### src/rtl/uart_cmd_parser.sv
// Assembles {HEADER, CMD, ARG, CHK} frames from UART receiver bytes and strobes validated Cmd/Arg.
// Optional UART_CMD_ACK_EN adds an ACK/NAK request path toward a UART transmitter.
module uart_cmd_parser #(
  parameter logic [7:0] HEADER         = 8'hAA,
  parameter int         TIMEOUT_CYCLES = 200000,
  parameter int         CNT_W          = 18
) (
  input  logic       Clk,
  input  logic       Rst,
  input  logic [7:0] RxData,
  input  logic       RxDone,
`ifdef UART_CMD_ACK_EN
  input  logic       TxBusy,
  output logic [7:0] TxData,
  output logic       TxStart,
`endif
  output logic [7:0] Cmd,
  output logic [7:0] Arg,
  output logic       CmdValid,
  output logic       ChkErr,
  output logic       TimeoutErr,
  output logic       Busy,
  output logic [1:0] DbgState
);

  typedef enum logic [1:0] {S_IDLE, S_CMD, S_ARG, S_CHK} state_t;

  // Byte events are rising edges of RxDone. Strobes are registered, so they appear the cycle
  // after the event edge and last exactly one cycle.
  state_t           state, state_next;
  logic             rx_done_q;
  logic [CNT_W-1:0] cnt, cnt_next;
  logic [7:0]       cmd_tmp, cmd_tmp_next, arg_tmp, arg_tmp_next;
  logic [7:0]       cmd_next, arg_next;
  logic             valid_next, chk_next, to_next;
  logic             byte_event, timeout_hit;

  assign byte_event  = RxDone & ~rx_done_q;
  // A byte on the expiry edge takes priority over the timeout.
  assign timeout_hit = (state != S_IDLE) && !byte_event &&
                       (cnt == CNT_W'(TIMEOUT_CYCLES - 1));
  assign Busy        = (state != S_IDLE);
  assign DbgState    = state;

  always_comb begin
    state_next   = state;
    cmd_tmp_next = cmd_tmp;
    arg_tmp_next = arg_tmp;
    cmd_next     = Cmd;
    arg_next     = Arg;
    valid_next   = 1'b0;
    chk_next     = 1'b0;
    to_next      = 1'b0;
    cnt_next     = cnt + CNT_W'(1);
    if (state == S_IDLE || byte_event) cnt_next = '0;
    if (byte_event) begin
      case (state)
        S_IDLE: if (RxData == HEADER) state_next = S_CMD;
        S_CMD: begin
          cmd_tmp_next = RxData;
          state_next   = S_ARG;
        end
        S_ARG: begin
          arg_tmp_next = RxData;
          state_next   = S_CHK;
        end
        S_CHK: begin
          if (RxData == (cmd_tmp ^ arg_tmp)) begin
            cmd_next   = cmd_tmp;
            arg_next   = arg_tmp;
            valid_next = 1'b1;
          end else begin
            chk_next = 1'b1;
          end
          state_next = S_IDLE;
        end
        default: state_next = S_IDLE;
      endcase
    end else if (timeout_hit) begin
      to_next    = 1'b1;
      state_next = S_IDLE;
      cnt_next   = '0;
    end
  end

  always_ff @(posedge Clk) begin
    if (Rst) begin
      state      <= S_IDLE;
      rx_done_q  <= 1'b1;
      cnt        <= '0;
      cmd_tmp    <= '0;
      arg_tmp    <= '0;
      Cmd        <= '0;
      Arg        <= '0;
      CmdValid   <= 1'b0;
      ChkErr     <= 1'b0;
      TimeoutErr <= 1'b0;
    end else begin
      state      <= state_next;
      rx_done_q  <= RxDone;
      cnt        <= cnt_next;
      cmd_tmp    <= cmd_tmp_next;
      arg_tmp    <= arg_tmp_next;
      Cmd        <= cmd_next;
      Arg        <= arg_next;
      CmdValid   <= valid_next;
      ChkErr     <= chk_next;
      TimeoutErr <= to_next;
    end
  end

`ifdef UART_CMD_ACK_EN
  // Single-entry request slot: a new ACK/NAK overwrites a pending one; it is issued once TxBusy drops.
  logic       pend;
  logic [7:0] pend_data;

  always_ff @(posedge Clk) begin
    if (Rst) begin
      pend      <= 1'b0;
      pend_data <= '0;
      TxStart   <= 1'b0;
      TxData    <= '0;
    end else begin
      TxStart <= 1'b0;
      if (valid_next || chk_next) begin
        pend      <= 1'b1;
        pend_data <= valid_next ? 8'h06 : 8'h15;
      end else if (pend && !TxBusy) begin
        TxStart <= 1'b1;
        TxData  <= pend_data;
        pend    <= 1'b0;
      end
    end
  end
`endif

endmodule

### config.mk
export PLATFORM = ihp-sg13g2
export DESIGN_NAME = uart_cmd_parser
export DESIGN_NICKNAME = d
export VERILOG_FILES = /design/src/rtl/uart_cmd_parser.sv
export SDC_FILE = /design/constraint.sdc
export NUM_CORES = 1
export LEC_CHECK = 0
export ABC_AREA = 1
export ABC_CLOCK_PERIOD_IN_PS = 1800
export BUFFER_PORTS_ARGS = -buffer_cell sg13g2_buf_2
export CELL_PAD_IN_SITES_DETAIL_PLACEMENT = 0
export CELL_PAD_IN_SITES_GLOBAL_PLACEMENT = 1
export CORE_ASPECT_RATIO = 1.25
export CORE_UTILIZATION = 46
export DETAILED_ROUTE_END_ITERATION = 12
export PLACE_DENSITY = 0.85
export SYNTH_ARGS = -nofsm -noshare
export SYNTH_HDL_FRONTEND = slang
export SYNTH_SLANG_ARGS = --single-unit
### constraint.sdc
create_clock -name Clk -period 1.8 [get_ports Clk]
set_input_delay 0.09 -clock Clk [delete_from_list [all_inputs] [get_ports Clk]]
set_output_delay 0.09 -clock Clk [all_outputs]
set_load 0.005 [all_outputs]
==> flow_summary.json, run 1 <==
{
  "synthMuxAreaShare_pct": 0,
  "cts_sinks": 56,
  "track_usage_pct": 5.98,
  "placed_area_mm2": 0.00536,
  "r2r-start": "cnt[0]$_SDFF_PP0_",
  "fin_setup_tns_ns": 0,
  "vias_per_cell": 5.17,
  "post-route-min-period_ns": 1.60,
  "vias": 1944,
  "remaining_drc_errors": 0,
  "port-buffer-count": 32,
  "ant_nets": 0,
  "r2r_slack_ns": 0.20,
  "regArea_mm2": 0.00274,
  "n_tap_cell": 0,
  "num-nets-final": 389,
  "worstMarginPinSlew_ns": 0.338,
  "gp_congestion": 0.452,
  "drv_fanout": 0,
  "max_freq_mhz": 624,
  "rsz0062_at_grt": "no",
  "internal-power_mw": 1.88,
  "endpoint_kind": "flop",
  "dp_slack_ns": 0.222,
  "synth-seq-cells": 56,
  "firstDrtPassIters": 4,
  "area_delta_synth_final_pct": 18.9,
  "setup_ws_ns": 0.198,
  "cts-buffers-inserted": 9,
  "ir_worst_vdd_mv": 2.72,
  "post_drt_wl_per_cell_um": 19.6,
  "grt_pass1_vias": 2049,
  "cp.required_ns": 1.91,
  "start_kind": "flop",
  "yosysTopAreaCell": "dfrbpq_1",
  "drive_gt1_share_pct": 12.8,
  "htree_levels": 3,
  "setup_viol_count_final": 0,
  "clockRootBuffer": "buf_4",
  "antenna_found_initial": 0,
  "p_sw_share_pct": 12.9,
  "grt_pass1_wl_um": 12200,
  "p_sw_mw": 0.277,
  "initial_core_util_pct": 47.3,
  "p_clk_share_pct": 19.6,
  "combPwrFrac_pct": 2.7,
  "multi_input_area_mm2": 0.00159,
  "startpoint": "cnt[0]$_SDFF_PP0_",
  "fp.dieW_um": 125,
  "die_h_um": 147,
  "slew_headroom_pct": 86.5,
  "totalWireLength_um": 7350,
  "synth_compound_area_share_pct": 13.4,
  "path_clk_slew_ns": 0.05,
  "pwr-share-seq_pct": 77.8,
  "ys_seq_area_share_pct": 59.3,
  "p_per_area_mw_per_mm2": 392,
  "hold_class": "in -> reg",
  "maxCapViolations": 0,
  "cp.arrival_ns": 1.72,
  "rr_endpoint": "cnt[17]$_SDFF_PP0_",
  "holdWs_ns": 0.0299,
  "setup.worst_path.end": "cnt[17]$_SDFF_PP0_",
  "n_antenna_cell": 0,
  "yosys.area.top_type_share_pct": 59.3,
  "cts_resized": 0,
  "leakagePower_nw": 283,
  "synthSimpleGateAreaFrac_pct": 15.7,
  "finalClockSkew_ns": 0.00359,
  "ys_warn_count": 1,
  "grt_overflow": 0,
  "post-dp-hpwl_um": 5940,
  "first_iter_violations": 110,
  "synth_comb_area_leader": "simple AND/OR/NAND/NOR gates",
  "final_cells": 376,
  "coreArea_mm2": 0.00979,
  "outcome": "complete, no violations",
  "die-area_mm2": 0.0184,
  "cp_max_fo": 5,
  "netlist_top_cells_area": "dfrbpq_1 (59%), a21oi_1 (6.9%), o21ai_1 (6.3%)",
  "hold_viol": 0,
  "rr_worst_depth": 9,
  "fin_crit_sh_pct": 89.0,
  "cts_tree": "done",
  "io_pins": 33,
  "crit_type": "reg -> reg",
  "holdPathStages": 3,
  "dpl.cell_count": 366,
  "synth_cells": 274,
  "fp-row-count": 29,
  "fill_cells": 562,
  "clockBufferDepth": 2,
  "ys_types": 22,
  "clock_latency_ns": 0.23,
  "drv_slew": 0,
  "synth_xor_area_share_pct": 5.33,
  "grt_max_degree": 9,
  "postSynthAreaPerCell_um2": 16.9,
  "final_area_mm2": 0.00550,
  "netlist_area_mm2": 0.00463
}
-- critical path: stages, from the launching register on --
cell and delay [ns]:
dfrbpq_1 0.20, nand2_2 0.07, nor3_2 0.13, nand4_1 0.23
nor3_2 0.17, nand4_1 0.22, nor3_2 0.18, nand3_1 0.15
nand2b_2 0.05, nor2b_2 0.09
-- through the flow --
stage	total power [mW]	util [%]
final	2.15	56.2
after global placement	1.75	54.7
after floorplan	1.73	-
after detailed placement	1.75	54.7
after CTS	2.17	56.2
after global routing	2.23	56.2
-- state kept, by name, summed over array words and instances, names as in the netlist, 2 cells and up --
signal    flops
DbgState      2
cnt          18
Cmd           8
cmd_tmp       8
Arg           8
arg_tmp       8
-- timing repair --
item | CTS | global route
hold endpoints to repair | 2 | 0
setup buffers | 0 | 0
hold buffers | 1 | 0
endpoints found under the setup margin | 0 | 0
-- synth_stat cells --
| cell | n |
|---|---|
| nor3_2 | 3 |
| nand2_2 | 1 |
| tiehi | 1 |
| nor2b_2 | 1 |
| dfrbpq_1 | 56 |
| nor2_1 | 29 |
| nand2b_1 | 2 |
| nand3_1 | 3 |
| nor3_1 | 15 |
| o21ai_1 | 32 |
| xor2_1 | 1 |
| inv_1 | 39 |
| and3_1 | 1 |
| nand2_1 | 15 |
| nor4_1 | 4 |
| a21oi_1 | 35 |
| a21o_1 | 1 |
| nand4_1 | 5 |
| xnor2_1 | 16 |
| nand2b_2 | 1 |
| buf_1 | 10 |
| and2_1 | 3 |
-- worst min-delay path by stage --
stage | slack [ns] | start | to
after floorplan | 0.14 | Rst | DbgState[1]$_SDFFE_PP0P_
after global placement | 0.24 | Rst | DbgState[1]$_SDFFE_PP0P_
after detailed placement | 0.24 | Rst | TimeoutErr$_SDFF_PP0_
after CTS | 0.02 | RxDone | rx_done_q$_SDFF_PP1_
after global routing | 0.02 | RxDone | rx_done_q$_SDFF_PP1_
final | 0.03 | RxDone | rx_done_q$_SDFF_PP1_
-- per-layer routing --
layer   vias up  share of wire [%]  wire length [um]  GRT usage [%]
Metal4        0                2.7               199              0
Metal3       42                 38              2830           8.29
Metal5        -                  0                 0              0
Metal2      809                 59              4330           16.7
Metal1     1093                  -                 -              -
-- power groups by stage --
stage	Combinational (mW)	Sequential, mW	Clock (mW)
6_report	0.0571	1.68	0.422
3_3_place_gp	0.0534	1.70	0
2_1_floorplan	0.0328	1.70	0
5_1_grt	0.0660	1.67	0.488
3_5_place_dp	0.0535	1.70	0
4_1_cts	0.0552	1.67	0.443
-- layout by cell type (no fill, tap or decap) --
cell type	n
nor3_2	3
nor3_1	15
buf_2	33
dfrbpq_1	56
nand2_1	15
nand2_2	1
nand3_1	3
dlygate4sd3_1	1
a21o_1	1
nand4_1	5
xnor2_1	16
and3_1	1
nor2_1	29
nor4_1	4
buf_4	9
nor2b_2	1
xor2_1	1
tiehi	56
a21oi_1	35
and2_1	3
o21ai_1	32
buf_1	14
nand2b_2	1
inv_1	39
nand2b_1	2
-- area by class of cell --
cell class              instances  share of cell area (%)
multi-input cells             168                    28.9
tie cells                      56                    7.39
flip-flops and latches         56                    49.9
clock buffers                   9                    2.37
repair buffers                 48                    7.58
inverters                      39                    3.86
-- cell families (layout without fill, tap and decap cells) --
family | count (synthesis) | in the layout
xor+xnor | 17 | 17
buf+inv | 49 | 96
flops | 56 | 56
other cells | 1 | 56
compound gates | 68 | 68
simple gates | 83 | 83
Note: power is estimated with default switching activity, not from simulation.
==> run 2: changes to the inputs <==
Settings changed: CELL_PAD_IN_SITES_DETAIL_PLACEMENT 0 to default, CELL_PAD_IN_SITES_GLOBAL_PLACEMENT 1 to default, CORE_UTILIZATION 46 to 55, PLACE_DENSITY 0.85 to 0.83.
==> run 2 against run 1 <==
Against the previous run: register-to-register slack about the same; clock power increased by 1%; via count increased by 4.5%; fmax increased by 0.23%; critical path type unchanged; largest cell class unchanged; highest routed layer unchanged.
==> flow_summary.json, run 2 (synthesis results as in run 1) <==
{
  "outcome": "complete, no violations",
  "max_freq_mhz": 626,
  "num-nets-final": 393,
  "cp_max_fo": 5,
  "holdWs_ns": 0.0400,
  "mostFrequentLayoutCells": "dfrbpq_1 (56), tiehi (56), inv_1 (39)",
  "slew_headroom_pct": 90.4,
  "first_iter_violations": 101,
  "remaining_drc_errors": 0,
  "n_antenna_cell": 0,
  "cpPeakStageDelay_ns": 0.25,
  "p_per_area_mw_per_mm2": 391,
  "grt_max_degree": 9,
  "final_cells": 380,
  "cts-buffers-inserted": 9,
  "start_kind": "flop",
  "hold_class": "in -> reg",
  "grt_pass1_vias": 2041,
  "holdPathStages": 3,
  "drive_gt1_share_pct": 12.4,
  "htree_levels": 3,
  "fill_cells": 390,
  "rsz0062_at_grt": "no",
  "coreArea_mm2": 0.00802,
  "top_register": "cnt",
  "r2r_slack_ns": 0.20,
  "path_clk_slew_ns": 0.05,
  "leakagePower_nw": 178,
  "drt-metal2-wl_um": 4540,
  "totalWireLength_um": 7420,
  "endpoint_kind": "flop",
  "clock_latency_ns": 0.23,
  "setup_viol_count_final": 0,
  "multi_input_area_mm2": 0.00159,
  "n_tap_cell": 0,
  "worstMarginPinSlew_ns": 0.241,
  "initial_core_util_pct": 57.7,
  "fin_crit_sh_pct": 88.8,
  "grt_pass1_wl_um": 12400,
  "r2r-start": "cnt[0]$_SDFF_PP0_",
  "drv_slew": 0,
  "hold_viol": 0,
  "cpLargestDelayFamily": "simple AND/OR/NAND/NOR gates",
  "rr_endpoint": "cnt[17]$_SDFF_PP0_",
  "crit_buf_inv": 0,
  "cp_cell_sequence": "nand2_2, nor3_2, nand4_1, nor3_2, nand4_1, nor3_2, nand3_1, nand2b_2, nor2b_2",
  "ir_worst_vdd_mv": 3.82,
  "io_pins": 33,
  "cp.arrival_ns": 1.71,
  "fp-row-count": 26,
  "crit_type": "reg -> reg",
  "gp_congestion": 0.454,
  "die-area_mm2": 0.0161,
  "fin_setup_tns_ns": 0,
  "cp.required_ns": 1.91,
  "maxCapViolations": 0,
  "regArea_mm2": 0.00274,
  "clockBufferDepth": 2,
  "critPathMostFrequentCell": "nor3_2",
  "post-dp-hpwl_um": 6000,
  "dpl.cell_count": 369,
  "rr_worst_depth": 9,
  "cp_slowest_cell": "nand4_1",
  "port-buffer-count": 32,
  "ant_nets": 0,
  "min_to": "rx_done_q$_SDFF_PP1_",
  "setup_ws_ns": 0.201,
  "antenna_found_initial": 0,
  "cts_resized": 0,
  "fp.dieW_um": 117,
  "post_drt_wl_per_cell_um": 19.5,
  "track_usage_pct": 6.80,
  "wl_metal4_um": 215,
  "area_delta_synth_final_pct": 19.5,
  "cts_tree": "done",
  "hold_path_startpoint": "RxDone",
  "firstDrtPassIters": 4,
  "finalClockSkew_ns": 0.00407,
  "vias": 2032,
  "largest_register_ffs": 18,
  "clockRootBuffer": "buf_4",
  "cts_sinks": 56,
  "route.metal3.wl_um": 2660,
  "vias_per_cell": 5.35,
  "grt_overflow": 0,
  "drv_fanout": 0,
  "die_h_um": 138,
  "dp_slack_ns": 0.206,
  "fin_total_pwr_mw": 2.16,
  "post-route-min-period_ns": 1.60
}
## run 2: cell types whose count changed in the layout (fill, tap and decap cells not counted), sizes merged
cell / before / now
buf: 56 / 60
## run 2: power breakdown
group	internal, mW	switching (mW)
clock	0.184	0.244
combinational	0.0179	0.0390
sequential	1.68	0.000228
total	1.88	0.283
## run 2: worst max-delay path by stage
stage	startpoint	endpoint	slack [ns]	cells after the start
2_1_floorplan	cnt[0]$_SDFF_PP0_	cnt[17]$_SDFF_PP0_	0.41	9
3_3_place_gp	cnt[0]$_SDFF_PP0_	cnt[17]$_SDFF_PP0_	0.31	9
3_5_place_dp	cnt[0]$_SDFF_PP0_	cnt[17]$_SDFF_PP0_	0.21	9
4_1_cts	cnt[0]$_SDFF_PP0_	cnt[17]$_SDFF_PP0_	0.18	9
5_1_grt	cnt[0]$_SDFF_PP0_	cnt[17]$_SDFF_PP0_	0.05	9
6_report	cnt[0]$_SDFF_PP0_	cnt[17]$_SDFF_PP0_	0.20	9
## run 2: per-stage QoR
step | instance area, um2 | util, %
after floorplan | 5030 | -
after global placement | 5380 | 67.0
after detailed placement | 5380 | 67.0
after CTS | 5520 | 68.9
after global routing | 5530 | 69.0
final | 5530 | 69.0
## run 2: what timing repair did
item                                   in CTS  in global routing
setup buffers                               0                  1
setup endpoints to repair                   0                  1
endpoints found under the hold margin       2                  0
hold buffers                                1                  0
## run 2: final cells by class
cell class,count,share of cell area (%)
sequential,56,49.6
clock buffer,9,2.36
inverter,39,3.84
timing repair buffer,52,8.04
tie,56,7.35
multi-input combinational,168,28.8
## run 2: layer usage
layer	vias to the layer above	share of wire, %	GRT usage (%)
Metal5	-	0	0
Metal4	0	2.9	0
Metal3	55	36	8.33
Metal2	871	61	20.4
Metal1	1106	-	-
## run 2: tightest hold or removal path: stages
cell,delay [ns]
buf_2,0.06
inv_1,0.05
nand2_1,0.05
==> run 3: changes to the inputs <==
Settings changed: ABC_CLOCK_PERIOD_IN_PS 1800 to default, CORE_UTILIZATION 55 to 57, PLACE_DENSITY 0.83 to 0.85, RECOVER_POWER from default to 25.
==> run 3 against run 2 <==
Against the previous run: global-route usage about the same; setup slack improved by 0.014 ns; register-to-register slack about the same; via count about the same; sequential power about the same; utilization increased by 0.66 points; sequential share of layout area increased by 0.41 points; cell count decreased by 0.53%; non-clock buffer count decreased by 2; die area decreased by 2.5%; critical path type unchanged; largest cell class unchanged.
==> flow_summary.json, run 3 (synthesis results as in run 1) <==
{
  "fp.dieW_um": 116,
  "endpoint_kind": "flop",
  "holdPathStages": 3,
  "gp_congestion": 0.491,
  "r2r-start": "cnt[0]$_SDFF_PP0_",
  "leakagePower_nw": 168,
  "maxCapViolations": 0,
  "cp_cell_sequence": "nand2_2, nor3_2, nand4_1, buf_2, nor3_2, nand4_1, nor3_2, nand3_1, nand2b_2, nor2b_2",
  "clockBufferDepth": 2,
  "antenna_found_initial": 0,
  "p_per_area_mw_per_mm2": 394,
  "rr_endpoint": "cnt[17]$_SDFF_PP0_",
  "cts_resized": 0,
  "final_util_pct": 69.6,
  "hold_viol": 0,
  "grt_pass1_wl_um": 11800,
  "vias": 2034,
  "drt-metal2-wl_um": 4250,
  "grt_overflow": 0,
  "drive_gt1_share_pct": 7.94,
  "crit_buf_inv": 1,
  "cp.required_ns": 1.91,
  "area_delta_synth_final_pct": 18.5,
  "hold_path_startpoint": "RxDone",
  "startpoint": "cnt[0]$_SDFF_PP0_",
  "path_clk_slew_ns": 0.05,
  "num-nets-final": 391,
  "setup_viol_count_final": 0,
  "dp_slack_ns": 0.189,
  "worstMarginPinSlew_ns": 0.288,
  "vias_per_cell": 5.38,
  "final_area_mm2": 0.00548,
  "cts-buffers-inserted": 9,
  "fin_setup_tns_ns": 0,
  "rsz0062_at_grt": "no",
  "start_kind": "flop",
  "min_to": "rx_done_q$_SDFF_PP1_",
  "drv_slew": 0,
  "port-buffer-count": 32,
  "initial_core_util_pct": 58.8,
  "remaining_drc_errors": 0,
  "fp-row-count": 26,
  "drv_fanout": 0,
  "totalWireLength_um": 7250,
  "wl_metal4_um": 275,
  "first_iter_violations": 107,
  "cp.arrival_ns": 1.70,
  "die_h_um": 136,
  "cpLargestDelayFamily": "simple AND/OR/NAND/NOR gates",
  "grt_pass1_vias": 1925,
  "ir_worst_vdd_mv": 2.68,
  "firstDrtPassIters": 4,
  "setup_ws_ns": 0.215,
  "fin_crit_sh_pct": 88.0,
  "mostFrequentLayoutCells": "dfrbpq_1 (56), tiehi (56), inv_1 (39)",
  "slew_headroom_pct": 88.5,
  "r2r_slack_ns": 0.22,
  "fill_cells": 395,
  "crit_type": "reg -> reg",
  "grt_max_degree": 9,
  "clock_latency_ns": 0.23,
  "fin_total_pwr_mw": 2.16,
  "placed_area_mm2": 0.00536,
  "hold_class": "in -> reg",
  "track_usage_pct": 6.82,
  "outcome": "complete, no violations",
  "finalClockSkew_ns": 0.00503,
  "clockRootBuffer": "buf_4",
  "critPathMostFrequentCell": "nor3_2",
  "n_tap_cell": 0,
  "rr_worst_depth": 10,
  "coreArea_mm2": 0.00788,
  "route.metal3.wl_um": 2720,
  "n_antenna_cell": 0,
  "cp_max_fo": 5,
  "ant_nets": 0,
  "post-dp-hpwl_um": 5880,
  "post_drt_wl_per_cell_um": 19.2,
  "die-area_mm2": 0.0157,
  "cts_tree": "done",
  "cts_sinks": 56,
  "max_freq_mhz": 631,
  "largest_register_ffs": 18,
  "post-route-min-period_ns": 1.58,
  "cpPeakStageDelay_ns": 0.21,
  "io_pins": 33,
  "cp_slowest_cell": "dfrbpq_1",
  "top_register": "cnt",
  "htree_levels": 3
}
## run 3: changes by cell type in the layout (fill, tap and decap cells not counted), sizes merged
cell	before	now
buf	60	58
## run 3: worst max-delay path by stage
stage                     depth (start not counted)  slack, ns                  to
after CTS                                         9       0.18  cnt[17]$_SDFF_PP0_
final                                            10       0.22  cnt[17]$_SDFF_PP0_
after global placement                            9       0.32  cnt[17]$_SDFF_PP0_
after detailed placement                          9       0.19  cnt[17]$_SDFF_PP0_
after global routing                             10       0.06  cnt[17]$_SDFF_PP0_
after floorplan                                   9       0.41  cnt[17]$_SDFF_PP0_
## run 3: through the flow
stage,hold WS (ns),instances
2_1_floorplan,0.143,329
3_3_place_gp,0.238,366
3_5_place_dp,0.237,366
4_1_cts,0.0298,376
5_1_grt,0.0109,378
6_report,0.0369,378
## run 3: layout make-up
class | instances | area (um2) | share of cell area (%)
clock buffer | 9 | 131 | 2.38
inverter | 39 | 212 | 3.87
multi-input combinational | 168 | 1590 | 29.0
sequential | 56 | 2740 | 50.0
tie | 56 | 406 | 7.41
timing repair buffer | 50 | 399 | 7.28
## run 3: metal layers
layer / track usage [%] / part of all wire, % / vias up
Metal5: 0 / 0 / -
Metal4: 0 / 3.8 / 0
Metal3: 8.73 / 38 / 54
Metal2: 20.4 / 59 / 881
Metal1: - / - / 1099
## run 3: tightest hold or removal path: stages
cell     delay, ns
buf_2         0.06
inv_1         0.04
nand2_1       0.05
## run 3: repair_timing
item	in CTS	in global routing
hold endpoints to repair	3	0
setup buffers	0	2
hold buffers	1	0
endpoints found under the setup margin	0	1
## run 3: report_power, final
part           internal, mW  switching (mW)
clock                 0.184           0.244
sequential             1.68        0.000228
combinational        0.0176          0.0394
